$ cat config.mk
export PLATFORM = ihp-sg13g2
export DESIGN_NAME = mul_arbiter
export DESIGN_NICKNAME = d
export VERILOG_FILES = /design/src/rtl/mul_arbiter.sv
export SDC_FILE = /design/constraint.sdc
export NUM_CORES = 1
export LEC_CHECK = 0
export ABC_AREA = 1
export ABC_CLOCK_PERIOD_IN_PS = 2100
export BUFFER_PORTS_ARGS = -buffer_cell sg13g2_buf_2
export CORE_MARGIN = 22
export CORE_UTILIZATION = 54
export CTS_BUF_LIST = sg13g2_buf_4 sg13g2_buf_8
export CTS_CLUSTER_DIAMETER = 120
export CTS_CLUSTER_SIZE = 7
export DETAILED_ROUTE_END_ITERATION = 8
export MAX_ROUTING_LAYER = Metal4
export PLACE_DENSITY = 0.95
export REMOVE_ABC_BUFFERS = 1
export SLEW_MARGIN = 40
export SYNTH_ARGS = -nofsm -noshare
export SYNTH_HDL_FRONTEND = slang
export SYNTH_SLANG_ARGS = --single-unit
$ cat constraint.sdc
create_clock -name clk -period 2.1 [get_ports clk]
set_input_delay 0.42 -clock clk [delete_from_list [all_inputs] [get_ports clk]]
set_output_delay 0.42 -clock clk [all_outputs]
set_load 0.01 [all_outputs]
$ cat src/rtl/mul_arbiter.sv
// mul_arbiter: round-robin front end for a shared Booth multiplier datapath.
// Requesters hand over operand pairs, one operation is in flight at a time,
// and the product (or a timeout error) is returned to the originating requester.
module mul_arbiter #(
  parameter int WIDTH   = 32,
  parameter int NUM_REQ = 4,
  parameter int TIMEOUT = 32
) (
  input  logic                       clk,
  input  logic                       rst_n,
  input  logic [NUM_REQ-1:0]         req_valid_i,
  output logic [NUM_REQ-1:0]         req_ready_o,
  input  logic [NUM_REQ*WIDTH-1:0]   req_multiplicand_i,
  input  logic [NUM_REQ*WIDTH-1:0]   req_multiplier_i,
  output logic [NUM_REQ-1:0]         rsp_valid_o,
  input  logic [NUM_REQ-1:0]         rsp_ready_i,
  output logic [2*WIDTH-1:0]         rsp_product_o,
  output logic                       rsp_error_o,
  output logic                       mul_start_o,
  output logic [WIDTH-1:0]           mul_multiplicand_o,
  output logic [WIDTH-1:0]           mul_multiplier_o,
  input  logic                       mul_done_i,
  input  logic [2*WIDTH-1:0]         mul_product_i,
  output logic                       busy_o
);

  localparam int IDXW = $clog2(NUM_REQ);
  localparam int WDW  = $clog2(TIMEOUT) + 1;

  // Watchdog value in the last WAIT cycle before the operation is abandoned.
  localparam logic [WDW-1:0]     WD_LAST = WDW'(TIMEOUT - 1);
  localparam logic [IDXW-1:0]    PTR_RST = IDXW'(NUM_REQ - 1);
  localparam logic [NUM_REQ-1:0] ONE_HOT0 = {{(NUM_REQ-1){1'b0}}, 1'b1};

  typedef enum logic [2:0] {
    S_IDLE    = 3'd0,
    S_ISSUE   = 3'd1,
    S_WAIT    = 3'd2,
    S_CAPTURE = 3'd3,
    S_RESP    = 3'd4
  } state_e;

  state_e               state_q, state_d;
  logic [IDXW-1:0]      ptr_q, ptr_d;
  logic [IDXW-1:0]      gnt_q, gnt_d;
  logic [WIDTH-1:0]     mcand_q, mcand_d;
  logic [WIDTH-1:0]     mplier_q, mplier_d;
  logic [2*WIDTH-1:0]   result_q, result_d;
  logic                 error_q, error_d;
  logic [WDW-1:0]       wdog_q, wdog_d;
  logic [IDXW-1:0]      gnt_pick;
  logic [NUM_REQ-1:0]   req_ready;

  // First valid requester strictly after the last served one, with wrap-around.
  function automatic logic [IDXW-1:0] rr_pick(input logic [NUM_REQ-1:0] valid,
                                              input logic [IDXW-1:0]    ptr);
    logic [IDXW-1:0] pick;
    logic            found;
    int              idx;
    pick  = '0;
    found = 1'b0;
    for (int k = 1; k <= NUM_REQ; k++) begin
      idx = (int'(ptr) + k) % NUM_REQ;
      if (!found && valid[idx[IDXW-1:0]]) begin
        found = 1'b1;
        pick  = idx[IDXW-1:0];
      end
    end
    return pick;
  endfunction

  // Round-robin candidate for this cycle (only acted upon in IDLE).
  always_comb begin
    gnt_pick = rr_pick(req_valid_i, ptr_q);
  end

  // Next-state logic: grant, issue, watchdog wait, capture and response hold.
  always_comb begin
    state_d   = state_q;
    ptr_d     = ptr_q;
    gnt_d     = gnt_q;
    mcand_d   = mcand_q;
    mplier_d  = mplier_q;
    result_d  = result_q;
    error_d   = error_q;
    wdog_d    = wdog_q;
    req_ready = '0;
    case (state_q)
      S_IDLE: begin
        // No handshake while reset is asserted, so a request is never lost.
        if (rst_n && (|req_valid_i)) begin
          req_ready = ONE_HOT0 << gnt_pick;
          gnt_d     = gnt_pick;
          mcand_d   = req_multiplicand_i[int'(gnt_pick)*WIDTH +: WIDTH];
          mplier_d  = req_multiplier_i[int'(gnt_pick)*WIDTH +: WIDTH];
          state_d   = S_ISSUE;
        end else begin
          state_d   = S_IDLE;
        end
      end
      S_ISSUE: begin
        wdog_d  = '0;
        state_d = S_WAIT;
      end
      S_WAIT: begin
        wdog_d = wdog_q + {{(WDW-1){1'b0}}, 1'b1};
        // A done in the final watchdog cycle still wins over the timeout.
        if (mul_done_i) begin
          state_d = S_CAPTURE;
        end else if (wdog_q == WD_LAST) begin
          result_d = '0;
          error_d  = 1'b1;
          state_d  = S_RESP;
        end else begin
          state_d  = S_WAIT;
        end
      end
      S_CAPTURE: begin
        result_d = mul_product_i;
        error_d  = 1'b0;
        state_d  = S_RESP;
      end
      S_RESP: begin
        // Only the granted requester's ready completes the response.
        if (rsp_ready_i[gnt_q]) begin
          ptr_d   = gnt_q;
          state_d = S_IDLE;
        end else begin
          state_d = S_RESP;
        end
      end
      default: begin
        state_d = S_IDLE;
      end
    endcase
  end

  // State and datapath registers with synchronous active-low reset.
  always_ff @(posedge clk) begin
    if (!rst_n) begin
      state_q  <= S_IDLE;
      ptr_q    <= PTR_RST;
      gnt_q    <= '0;
      mcand_q  <= '0;
      mplier_q <= '0;
      result_q <= '0;
      error_q  <= 1'b0;
      wdog_q   <= '0;
    end else begin
      state_q  <= state_d;
      ptr_q    <= ptr_d;
      gnt_q    <= gnt_d;
      mcand_q  <= mcand_d;
      mplier_q <= mplier_d;
      result_q <= result_d;
      error_q  <= error_d;
      wdog_q   <= wdog_d;
    end
  end

  // Outputs decoded from registered state only, except the combinational grant.
  always_comb begin
    req_ready_o        = req_ready;
    busy_o             = (state_q != S_IDLE);
    mul_start_o        = (state_q == S_ISSUE);
    mul_multiplicand_o = mcand_q;
    mul_multiplier_o   = mplier_q;
    rsp_product_o      = result_q;
    rsp_error_o        = error_q;
    if (state_q == S_RESP) begin
      rsp_valid_o = ONE_HOT0 << gnt_q;
    end else begin
      rsp_valid_o = '0;
    end
  end

endmodule

* Yosys cells after proc, flatten, opt, wreduce, memory -nomap -nowiden
Index checks and enable logic that the tools add are counted.
** Storage, ports and cells
- Register bits after elaboration :: 142
- Input port bits :: 331
- Logic and storage cells :: 76
** Cells by class
- $add $sub $neg :: 5
- Magnitude comparators :: 5
- Eq/ne operators :: 7
- Shift operators :: 4
- Muxes and demuxes :: 32
- Reductions and logical operators :: 15
** Operators by type and width (count)
- 128-bit by 8-bit indexed part select with 32-bit output :: 2
- 64-bit two-way mux :: 2
- 64-bit one-hot mux with 2 select lines :: 1
- 2-bit by 3-bit < comparator with 1-bit output, second input constant :: 5
- 3-bit one-hot mux with 5 select lines :: 1
- 4-bit two-way mux :: 3
- 6-bit one-hot mux with 2 select lines :: 1
- 1-bit two-way mux :: 11
- 1-bit binary-select mux with 2-bit select :: 5
- 3-bit two-way mux :: 3
- 2-bit two-way mux :: 4
- 1-bit by 2-bit << shifter with 4-bit output, first input constant :: 2
- 6-bit by 1-bit adder with 6-bit output, second input constant :: 1
- 3-bit by 2-bit equality test with 1-bit output, second input constant :: 2
- 6-bit by 5-bit equality test with 1-bit output, second input constant :: 1
- 2-bit by 1-bit adder with 2-bit output, second input constant :: 2
- 2-bit adder, second input constant :: 2
- 1-bit logical AND :: 4
- 2-bit != test, second input constant :: 2
- 2-bit AND reduction :: 2
- 2-bit nonzero test :: 2
- 4-bit OR reduction :: 1
- 3-bit by 1-bit equality test with 1-bit output, second input constant :: 1
- 3-bit equality test, second input constant :: 1
- 5 further kinds :: 7

* Depth between registers and ports, before layout
Gate-level depths: netlist (run 1).
- Depth in word-level cells :: 16
- Mapped depth :: 17

* Worst setup path before layout (run 1)
No wires, ideal clock.
- Kind :: input port to output port
- Start :: input rst_n
- End :: output req_ready_o[0]
- Arrival :: 1.340 ns
- Data required time :: 1.680 ns
- Setup slack :: 0.340 ns
- Stages :: 8
- Path through :: buf_2 -> inv_1 -> buf_2 -> nor3_1 -> inv_2 -> buf_4 -> buf_1 -> nor3_1
** On the way
- Word-level cells in the longest chain between the ends :: 3
** Ends and longest elaborated chain
- from (decl) :: RTL line 10 : input logic rst_n,
- 1-bit logical AND :: RTL line 91 : if (rst_n && (|req_valid_i)) begin
- 4-bit two-way mux :: RTL line 91
- 4-bit two-way mux :: RTL line 88 : case (state_q)
- to (decl) :: RTL line 12 : output logic [NUM_REQ-1:0] req_ready_o,
Every way passes these cells.

* Final worst setup path (run 1)
- Start :: register ptr_q[0]
- End :: output req_ready_o[3]
** On the way
- Word-level cells in the longest chain between the ends :: 16
- Elaborated cells on any way between the ends :: 28
- Classes of those cells :: add/sub (4); shift (1); mux (17); reduce/logical (6)
** Ends and longest elaborated chain
- from (decl) :: RTL line 44 : logic [IDXW-1:0] ptr_q, ptr_d;
- from (signal assigned) :: RTL line 151 : ptr_q <= ptr_d;
- 2-bit by 1-bit adder with 2-bit output :: RTL line 63 : idx = (int'(ptr) + k) % NUM_REQ;
- 1-bit binary-select mux with 2-bit select :: RTL line 64 : if (!found && valid[idx[IDXW-1:0]]) begin
- 1-bit two-way mux (implied by the code) :: RTL line 64
- 1-bit two-way mux :: RTL line 64
- 1-bit logical NOT :: RTL line 64
- 1-bit logical AND :: RTL line 64
- 1-bit two-way mux :: RTL line 64
- 1-bit logical NOT :: RTL line 64
- 1-bit logical AND :: RTL line 64
- 1-bit two-way mux :: RTL line 64
- 1-bit logical NOT :: RTL line 64
- 1-bit logical AND :: RTL line 64
- 2-bit two-way mux * :: RTL line 64
- 1-bit by 2-bit << shifter with 4-bit output * :: RTL line 92 : req_ready = ONE_HOT0 << gnt_pick;
- 4-bit two-way mux * :: RTL line 91
- 4-bit two-way mux * :: RTL line 88
Mark *: on every way between the ends. The rest lies on a longest branch, timed or not. The select of a mux whose other input is x is not followed.

==> impl_results.md, run 1 <==
- Flop and latch count out of synthesis: about 140
- Sequential-to-total area share from yosys stat: about two fifths
- Failing checks: fanout limit
- Routed wire per std cell: 28.51 microns
- Worst Skew: between 10 and 15 ps
- DP Area: around 0.022 sq mm
- Top fanout value on the critical path: 7
- CP arrival: approximately 1600 ps
- Worst slew pin tran: ~580 ps
- Largest buffer count on any clock path: 3
- Drt via density: 5.679
- Vias in the first global route: ~11000
- Metal3 routed WL: ~25 mm
- Initial antenna violation count: 0
- Post-synth design cell area: 0.01690 sq mm
- Site Rows: between 40 and 50
- Area Overhead vs Synth: 37.75%
- Number of inserted diodes: 0
- Max Freq: 0.5012 GHz
- Via count: 10760
- Initial Utilization: a little under three fifths
- DRT iter0 DRCs: about 680
- Total gr overflow: 0
- Worst skew pair latency: ~300 ps
- Chip height: between 200 and 250 microns
- Num CTS Buffers: 49
- Power per cell area: about 370 mW/mm^2
- N_taps: 0
- Tcrit/Tclk final: between 90% and 100%
- Core Region: roughly 0.03 sq mm
- Die area: between 0.04 and 0.05 sq mm
- Run status: complete, but fails checks
- Crit path max-delay family: simple AND/OR/NAND/NOR gates
- First-pass DRT Iterations: 7
- Detailed Place HPWL: about 44 mm
- Metal4 wire length: 3.640 mm
- Clock Sinks: 142
- Root Buffer: buf_8
- Final Hold Viols: 0
- Max-fanout violation count: 1
- IO Count: 470
- Finish-stage setup viols: 0
- GPL Wtd Cong: between 0.8 and 0.9
- Syn Inst Count: 1157
- Largest net degree at the start of global routing: 17
- GRT Total Usage: 19.69%
- Crit path required time: 1680 ps
- Final Cell Area: around 0.023 sq mm
- CTS Hold Bufs: 0
- CTS clock-pin slew for the worst setup and hold paths: 20 ps
- Synth Area per Inst: around 15 sq um
- Largest stage delay, worst path: 230 ps
- Crit path kind: register to output pin
- Post-synth cell types: 28
- Die Wd: 220.9 microns
- YS warnings: 1
- Final Max Tran Viols: 0
- P_leak: 656.7 nW
- Relative slew slack: roughly 77%
- Final nets: 2214
- Post-Route WL: 54.02 mm
- CP max stage cell: dfrbpq_2
- Pre-CTS setup slack: 37.80 ps
- WL Metal2: between 20 and 30 mm
- CP Cell Sequence: buf_2, nand2_1, nand2_2, nand2_1, nand2_1, nor2_2, nand2_1, nand2_2, nor2_2, buf_2, nor2_1, buf_2
- First-pass GRT wire length: roughly 78 mm
- Setup ws final: approximately 100 ps
- CP bufs+invs: 3
- CP Capture Type: output pin
- Fraction of layout cells with a size suffix above 1: 39.79%
- DRT antenna net count: 0
- Minimum clock period: between 1500 and 2000 ps
- H-tree Lvls: 5
- Number of port buffers: 469
- Most used cell, CP: nand2_1
- VDD IR max: 7.525 mV
- Clock tree from TritonCTS: built
- Worst hold-check path type: register to register
- Crit path launch type: register
- Remaining routing DRC violations: 0
- Max_cap viols: 0
## worst min-delay path: stages (launching register included)
cell and delay (ps):
dfrbpq_1 170, a22oi_1 70, nor2_1 40
## cell usage in the layout, fill, tap and decap left out, types with 7 or more instances in the layout
cell,instances
tiehi,142
buf_1,137
nand2_1,144
nor2b_2,46
dfrbpq_1,141
nor3_1,12
nor2_1,86
inv_1,100
a21oi_1,81
a22oi_1,65
buf_2,488
nor3_2,61
nand2_2,91
nand3_1,198
nor2b_1,20
o21ai_1,9
buf_8,51
nor2_2,7
## flip-flops by register name (all words and copies together) (netlist names)
signal              count
gnt_q                   2
state_q                 3
ptr_q                   2
wdog_q                  6
rsp_error_o             1
rsp_product_o          64
mul_multiplicand_o     32
mul_multiplier_o       32
## where the power goes
| group | switching, mW | total, mW | internal (mW) |
|---|---|---|---|
| clock | 0.926 | 2.65 | 1.73 |
| sequential | 0.0842 | 4.04 | 3.96 |
| combinational | 1.11 | 1.92 | 0.808 |
## cell type report
class | count | area (sq um)
inverters | 89 | 497.1
clock buffers | 49 | 1156
clock inverters | 14 | 76.20
multi-input cells | 827 | 8025
flip-flops and latches | 142 | 6958
repair buffers | 632 | 5541
tie cells | 142 | 1031
fillers | 1271 | 7430
## cell families (layout without fill, tap and decap cells)
group	after synthesis	count (layout)	share of synthesized area [%]
AOI/OAI and AO/OA	157	157	9.165
xor gates and xnor gates	2	2	0.1718
buffers and inverters	187	784	11.54
DFF	142	142	41.16
other	1	142	0.04294
and+or+nand+nor	668	668	37.92
## repair_timing
action / CTS / global route
gates resized for setup: 0 / 10
setup endpoints to repair: 0 / 44
setup buffers: 0 / 6
## metrics by stage
stage	hold slack [ps]	std cells	TNS, ps	total power, mW	utilization [%]
after floorplan	288.1	1200	-137610	5.113	-
after global placement	278.0	1825	0	5.852	71.44
after detailed placement	302.4	1826	0	5.926	71.46
after CTS	302.6	1889	0	8.584	75.47
after global routing	290.8	1895	-163.9	8.945	75.81
final	315.6	1895	0	8.615	75.81
## final timing paths
check / start / cells after the start / slack (ps) / end
max: ptr_q[0]$_SDFFE_PN1P_ / 12 / 100 / req_ready_o[3]
min: rsp_product_o[44]$_SDFFE_PN0P_ / 2 / 320 / rsp_product_o[44]$_SDFFE_PN0P_
max reg2reg: ptr_q[0]$_SDFFE_PN1P_ / 17 / 130 / mul_multiplicand_o[23]$_SDFFE_PN0P_
min reg2reg: rsp_product_o[44]$_SDFFE_PN0P_ / 2 / 320 / rsp_product_o[44]$_SDFFE_PN0P_
## metal layers
metal   vias to the layer above  track usage [%]  part of all wire (%)
Metal1                     5273                -                     -
Metal2                     4924            34.07                    47
Metal3                      565            23.08                    46
Metal4                        0           0.9309                   6.7
Metal5                        -                -                     0
## cells in the mapped netlist, drive strengths merged
master  count  area, sq um
nand2     235         2018
a221oi      1        14.52
a22oi      65        705.2
tiehi       1        7.258
nor4        2        21.77
a21o        1        12.70
o21ai       9        81.65
nand3     198         1796
xnor2       1        14.52
nand2b      1        9.072
nor3       73         1098
inv        89        493.5
xor2        1        14.52
dfrbpq    142         6956
buf        98         1457
nor2       93        700.4
a21oi      81        734.8
nor2b      66        765.7
Note: power is estimated with default switching activity, not from simulation.
==> inputs of run 2 (changes only) <==
==> constraint.sdc (replaced) <==
create_clock -name clk -period 2.1 [get_ports clk]
set_input_delay 0.525 -clock clk [delete_from_list [all_inputs] [get_ports clk]]
set_output_delay 0.525 -clock clk [all_outputs]
set_load 0.01 [all_outputs]
==> run 2 against run 1 <==
- largest power group unchanged
- global-route usage increased by 0.26 points
- clock skew is 3.3 ps lower
- combinational power increased by 2%
- the run still ends with fanout limit unresolved
- routed wire length rose by 0.74%
- die area did not move
- via count rose by 1.0%
- critical path type unchanged
- critical path depth decreased by 1
- final area grew 0.89%
- sequential cell count unchanged
- count of clock-buffer cells in the layout is the same
==> impl_results.md, run 2 (same netlist as run 1, synthesis figures left out) <==
- Failing checks: fanout limit (unchanged)
- Clock share of power: 30.6% (was 30.8%)
- WL Metal2: 25.70 mm (was 25.30 mm)
- Comb pwr share: 22.6% (was 22.3%)
- Tcrit/Tclk final: 96.10% (was 95.02%)
- Worst Skew: 8.073 ps (was 11.37 ps)
- Minimum clock period: 2018 ps (was 1995 ps)
- Vias in the first global route: 10610 (was 10590)
- H-tree Lvls: 5 (unchanged)
- CTS clock-pin slew for the worst setup and hold paths: 30 ps (was 20 ps)
- Crit path required time: 1570 ps (was 1680 ps)
- Worst slew pin tran: 348.3 ps (was 580.2 ps)
- Largest buffer count on any clock path: 3 (unchanged)
- Num CTS Buffers: 49 (unchanged)
- Top fanout value on the critical path: 7 (unchanged)
- Core Region: 0.03071 sq mm (unchanged)
- Number of port buffers: 469 (unchanged)
- Max Freq: 0.4955 GHz (was 0.5012 GHz)
- DP Area: 0.02212 sq mm (was 0.02195 sq mm)
- Most frequent cells in the layout: 495 x buf_2, 198 x nand3_1, 142 x nand2_1, 142 x tiehi, 141 x dfrbpq_1 (was 488 x buf_2, 198 x nand3_1, 144 x nand2_1)
- IO Count: 470 (unchanged)
- First-pass DRT Iterations: 5 (was 7)
- Total gr overflow: 0 (unchanged)
- Largest net degree at the start of global routing: 17 (unchanged)
- Post-Route WL: 54.42 mm (was 54.02 mm)
- Setup ws final: 81.81 ps (was 104.6 ps)
- Relative slew slack: 86.11% (was 76.86%)
- Routed wire per std cell: 28.61 microns (was 28.51 microns)
- Finish-stage setup viols: 0 (unchanged)
- Pre-CTS setup slack: -24.05 ps (was 37.80 ps)
- Initial antenna violation count: 0 (unchanged)
- Final nets: 2221 (was 2214)
- DRT antenna net count: 0 (unchanged)
- Worst hold-check path type: register to register (unchanged)
- CP bufs+invs: 3 (unchanged)
- Placed insts: 1832 (was 1826)
- First-pass GRT wire length: 79.03 mm (was 77.76 mm)
- Remaining routing DRC violations: 0 (unchanged)
- Top sig layer: Metal4 (unchanged)
- CP max stage cell: dfrbpq_2 (unchanged)
- Area Overhead vs Synth: 38.98% (was 37.75%)
- Fraction of layout cells with a size suffix above 1: 40.90% (was 39.79%)
- Final Hold Viols: 0 (unchanged)
- Commonest non-fill, non-tap cell in the layout: buf_2 (unchanged)
- Internal: 6.533 mW (was 6.493 mW)
- Die area: 0.04881 sq mm (unchanged)
- GRT Total Usage: 19.95% (was 19.69%)
- Sw frac: 24.55% (was 24.62%)
- CP arrival: 1490 ps (was 1580 ps)
- Power per cell area: 368.6 mW/mm^2 (was 370.0 mW/mm^2)
- DRT iter0 DRCs: 806 (was 679)
- Final Non-Filler Cells: 1902 (was 1895)
- Crit path launch type: register (unchanged)
- Seq pwr share: 46.8% (was 46.9%)
- CP Capture Type: output pin (unchanged)
- GPL Wtd Cong: 0.8442 (was 0.8232)
- P_leak: 652.7 nW (was 656.7 nW)
- Net Sw Power: 2.125 mW (was 2.121 mW)
- Crit path kind: register to output pin (unchanged)
- Worst skew pair latency: 300 ps (about the same)
- Max_cap viols: 0 (unchanged)
- Largest stage delay, worst path: 230 ps (about the same)
- Drt via density: 5.715 (was 5.679)
- Root Buffer: buf_8 (unchanged)
- Initial Utilization: 55.03% (unchanged)
- Most used cell, CP: nor2_2 (was nand2_1)
- Crit path max-delay family: simple AND/OR/NAND/NOR gates (unchanged)
- Run status: complete, but fails checks (unchanged)
- Total Power: 8.659 mW (was 8.615 mW)
- CTS Hold Bufs: 0 (unchanged)
- Site Rows: 46 (unchanged)
- Chip height: 220.9 microns (unchanged)
- Setup TNS: 0 ps (unchanged)
- Number of inserted diodes: 0 (unchanged)
- Clock Sinks: 142 (unchanged)
- Via count: 10870 (was 10760)
- Max-fanout violation count: 1 (unchanged)
- Metal3 routed WL: 25.02 mm (was 25.08 mm)
- Final Max Tran Viols: 0 (unchanged)
- Die Wd: 220.9 microns (unchanged)
- CP Cell Sequence: buf_8, nor2_2, inv_1, nand3_1, nand2_2, nor2_2, a21oi_2, nor2_2, nand2_2, nor2_2, buf_2 (was buf_2, nand2_1, nand2_2, nand2_1, nand2_1, nor2_2, nand2_1, nand2_2, nor2_2, buf_2, nor2_1, buf_2)
- Max FFs per register: 64 (unchanged)
- Metal4 wire length: 3.705 mm (was 3.640 mm)
- N_taps: 0 (unchanged)
- Clock tree from TritonCTS: built (unchanged)
- VDD IR max: 7.466 mV (was 7.525 mV)
- Detailed Place HPWL: 44.43 mm (was 44.36 mm)
- Final Cell Area: 0.02349 sq mm (was 0.02328 sq mm)
run 2: cell count changes in the layout (fill, tap and decap cells not counted), sizes merged:
cell,change
buf,+7
run 2: power groups by stage:
stage | Combinational, mW | Clock (mW) | Sequential (mW)
floorplan | 1.02 | 0 | 4.09
global placement | 1.84 | 0 | 4.07
detailed placement | 1.90 | 0 | 4.08
CTS | 1.92 | 2.67 | 4.05
global route | 2.13 | 2.81 | 4.07
finish | 1.96 | 2.65 | 4.05
run 2: what timing repair did:
item,CTS,global route
pin swaps,1,2
endpoints found under the hold margin,0,0
endpoints found under the setup margin,4,40
resized for setup,3,18
setup buffers,2,5
run 2: worst min-delay path, stage by stage (launching register included):
cell and delay (ps):
dfrbpq_1 190, a21oi_1 50, nor3_1 30
run 2: layer usage:
| layer | vias to the layer above | global-route usage [%] |
|---|---|---|
| Metal1 | 5298 | - |
| Metal2 | 5032 | 34.94 |
| Metal3 | 540 | 22.94 |
| Metal4 | 0 | 1.104 |
| Metal5 | - | - |
run 2: per-stage QoR:
stage / util, % / hold WS (ps)
after CTS: 76.10 / 302.2
after detailed placement: 72.02 / 294.8
after global placement: 72.02 / 279.2
after floorplan: - / 288.1
final: 76.48 / 308.2
after global routing: 76.48 / 320.9
run 2: final timing paths:
path	cells past startpoint	slack, ps	from	end
worst max-delay path	11	80	ptr_q[0]$_SDFFE_PN1P_	req_ready_o[3]
worst min-delay path	2	310	rsp_error_o$_SDFFE_PN0P_	rsp_error_o$_SDFFE_PN0P_
worst max register to register	18	140	ptr_q[0]$_SDFFE_PN1P_	mul_multiplier_o[28]$_SDFFE_PN0P_
worst min register to register	2	310	rsp_error_o$_SDFFE_PN0P_	rsp_error_o$_SDFFE_PN0P_
run 2: cell type report:
class / instances / area, sq um
clock buffer: 49 / 1156
inverter: 89 / 497.1
sequential: 142 / 6958
fill: 1245 / 7223
clock inverter: 14 / 76.20
tie: 142 / 1031
multi-input combinational: 827 / 8049
timing repair buffer: 639 / 5724
==> inputs of run 3 (changes only) <==
--- a/config.mk
+++ b/config.mk
@@ -14,7 +14,6 @@
 export CTS_CLUSTER_DIAMETER = 120
 export CTS_CLUSTER_SIZE = 7
 export DETAILED_ROUTE_END_ITERATION = 8
-export MAX_ROUTING_LAYER = Metal4
 export PLACE_DENSITY = 0.95
 export REMOVE_ABC_BUFFERS = 1
 export SLEW_MARGIN = 40
==> run 3 against run 2 <==
- the run still ends with fanout limit unresolved
- sequential cell count did not move
- clock skew fell by 0.52 ps
- largest cell class unchanged
- clock power barely moved
- worst hold slack got worse by 2.4 ps
- power barely moved
- via count barely moved
- die area did not move
- final area barely moved
- highest routed layer is now Metal5
- non-clock buffer count did not move
==> impl_results.md, run 3 (same netlist as run 1, synthesis figures left out) <==
- Run status: complete, but fails checks (unchanged)
- Failing checks: fanout limit (unchanged)
- Max-fanout violation count: 1 (unchanged)
- Drt via density: 5.712 (was 5.715)
- N_taps: 0 (unchanged)
- Finish-stage setup viols: 0 (unchanged)
- Fraction of layout cells with a size suffix above 1: 40.96% (was 40.90%)
- Final nets: 2221 (unchanged)
- Die area: 0.04881 sq mm (unchanged)
- Die Wd: 220.9 microns (unchanged)
- VDD IR max: 7.333 mV (was 7.466 mV)
- P_leak: 652.8 nW (was 652.7 nW)
- Largest stage delay, worst path: 240 ps (was 230 ps)
- Crit path launch type: register (unchanged)
- Clock tree from TritonCTS: built (unchanged)
- Comb pwr share: 22.6% (about the same)
- Vias in the first global route: 10550 (was 10610)
- Most frequent cells in the layout: 496 x buf_2, 198 x nand3_1, 142 x nand2_1, 142 x tiehi, 141 x dfrbpq_1 (was 495 x buf_2, 198 x nand3_1, 142 x nand2_1, 142 x tiehi, 141 x dfrbpq_1)
- CP Cell Sequence: buf_8, nand2_1, inv_1, nor2_2, nor2_2, nor2_2, buf_1, a21oi_1, nor2_2, buf_1, nor3_2, buf_2 (was buf_8, nor2_2, inv_1, nand3_1, nand2_2, nor2_2, a21oi_2, nor2_2, nand2_2, nor2_2, buf_2)
- Via count: 10860 (was 10870)
- Initial Utilization: 55.03% (unchanged)
- Max Freq: 0.4933 GHz (was 0.4955 GHz)
- Number of port buffers: 469 (unchanged)
- CTS clock-pin slew for the worst setup and hold paths: 30 ps (about the same)
- Final Max Tran Viols: 0 (unchanged)
- Max FFs per register: 64 (unchanged)
- Net Sw Power: 2.131 mW (was 2.125 mW)
- Clock share of power: 30.6% (about the same)
- Largest net degree at the start of global routing: 17 (unchanged)
- Number of inserted diodes: 0 (unchanged)
- Tcrit/Tclk final: 96.52% (was 96.10%)
- Worst slew pin tran: 325.5 ps (was 348.3 ps)
- DRT antenna net count: 0 (unchanged)
- GPL Wtd Cong: 0.6670 (was 0.8442)
- H-tree Lvls: 5 (unchanged)
- Final Hold Viols: 0 (unchanged)
- Remaining routing DRC violations: 0 (unchanged)
- Setup slack, reg-to-reg: 150 ps (was 140 ps)
- Routed wire per std cell: 28.57 microns (was 28.61 microns)
- Register Area: 0.006958 sq mm (unchanged)
- Site Rows: 46 (unchanged)
- First-pass DRT Iterations: 5 (unchanged)
- CP max stage cell: dfrbpq_2 (unchanged)
- Min-delay src: rsp_error_o$_SDFFE_PN0P_ (unchanged)
- Area Overhead vs Synth: 38.99% (was 38.98%)
- Sw frac: 24.59% (was 24.55%)
- Max_cap viols: 0 (unchanged)
- Commonest non-fill, non-tap cell in the layout: buf_2 (unchanged)
- R2R Path Start: ptr_q[0]$_SDFFE_PN1P_ (unchanged)
- Core Region: 0.03071 sq mm (unchanged)
- Largest buffer count on any clock path: 3 (unchanged)
- WHS Path Cells: 2 (unchanged)
- Minimum clock period: 2027 ps (was 2018 ps)
- Worst hold-check path type: register to register (unchanged)
- Most used cell, CP: nor2_2 (unchanged)
- Total gr overflow: 0 (unchanged)
- Hold Path End: rsp_error_o$_SDFFE_PN0P_ (unchanged)
- Num CTS Buffers: 49 (unchanged)
- Area of the multi-input gates: 0.008049 sq mm (unchanged)
- Worst skew pair latency: 300 ps (about the same)
- WHS: 305.8 ps (was 308.2 ps)
- Initial antenna violation count: 0 (unchanged)
- Crit path kind: register to output pin (unchanged)
- Fillers: 1244 (was 1245)
- DRT iter0 DRCs: 815 (was 806)
- Top fanout value on the critical path: 7 (unchanged)
- Detailed Place HPWL: 44.43 mm (unchanged)
- Internal: 6.534 mW (was 6.533 mW)
- Post-Route WL: 54.34 mm (was 54.42 mm)
- CP arrival: 1500 ps (was 1490 ps)
- Final core occ: 76.49% (was 76.48%)
- Clock Sinks: 142 (unchanged)
- Root Buffer: buf_8 (unchanged)
- Worst Skew: 7.551 ps (was 8.073 ps)
- Setup TNS: 0 ps (unchanged)
- Depth of the worst register-to-register path: 18 (unchanged)
- GRT Total Usage: 14.38% (was 19.95%)
- Seq pwr share: 46.7% (was 46.8%)
- Relative slew slack: 87.02% (was 86.11%)
- Crit path required time: 1570 ps (about the same)
- First-pass GRT wire length: 78.82 mm (was 79.03 mm)
- CP Capture Type: output pin (unchanged)
- Power per cell area: 368.8 mW/mm^2 (was 368.6 mW/mm^2)
- Chip height: 220.9 microns (unchanged)
- IO Count: 470 (unchanged)
- Reg-to-reg endpoint: mul_multiplicand_o[4]$_SDFFE_PN0P_ (was mul_multiplier_o[28]$_SDFFE_PN0P_)
-- run 3: changes by cell type in the layout (fill, tap and decap cells not counted) --
cell   previous run  this run
buf_1           128       127
buf_2           495       496
-- run 3: power by group through the flow --
stage / sequential [mW] / combinational, mW / clock (mW)
final: 4.05 / 1.96 / 2.66
after global routing: 4.07 / 2.13 / 2.81
after CTS: 4.05 / 1.92 / 2.67
after detailed placement: 4.08 / 1.90 / 0
after global placement: 4.07 / 1.84 / 0
after floorplan: 4.09 / 1.02 / 0
-- run 3: layer usage --
layer	wire length, microns	vias to the layer above	global-route usage [%]
Metal5	119	-	0.05020
Metal2	25530	4977	34.88
Metal1	-	5295	-
Metal3	24900	582	22.92
Metal4	3788	10	1.123
-- run 3: repair_timing --
item | in CTS | in global routing
setup buffers | 2 | 5
pin swaps | 1 | 2
resized for setup | 3 | 19
hold buffers | 0 | 0
setup endpoints to repair | 4 | 39
endpoints found under the hold margin | 0 | 0
-- run 3: worst max-delay path by stage --
stage                                startpoint                             endpoint  slack [ps]  depth (start not counted)
final                     ptr_q[0]$_SDFFE_PN1P_                       req_ready_o[0]          70                         12
after global routing      ptr_q[0]$_SDFFE_PN1P_                       req_ready_o[1]         -20                         11
after CTS                 ptr_q[0]$_SDFFE_PN1P_                       req_ready_o[1]          30                         11
after detailed placement         req_valid_i[3]    mul_multiplier_o[28]$_SDFFE_PN0P_         -20                         16
after global placement           req_valid_i[0]  mul_multiplicand_o[23]$_SDFFE_PN0P_          80                         17
after floorplan                  req_valid_i[0]  mul_multiplicand_o[10]$_SDFFE_PN0P_       -1640                         13
-- run 3: area by class of cell --
cell class                 instances  share of cell area [%]
sequential                       142                   29.62
multi-input combinational        827                   34.26
tie                              142                   4.387
clock buffer                      49                   4.920
timing repair buffer             639                   24.37
inverter                          89                   2.116
clock inverter                    14                  0.3244
-- run 3: metrics by stage --
step	total power [mW]	setup slack, ps	instance area (sq um)	cells
floorplan	5.113	-1640	16470	1200
global placement	5.908	81.50	22120	1832
detailed placement	5.976	-24.05	22120	1832
CTS	8.641	28.29	23370	1897
global route	9.004	-17.38	23490	1902
finish	8.665	72.99	23490	1902
-- run 3: critical path: cells and delay by family, from the launching register on --
kind            cells  cell delay (ps)
simple gates        6              410
buf+inv             5              450
flops               1              240
compound gates      1               90
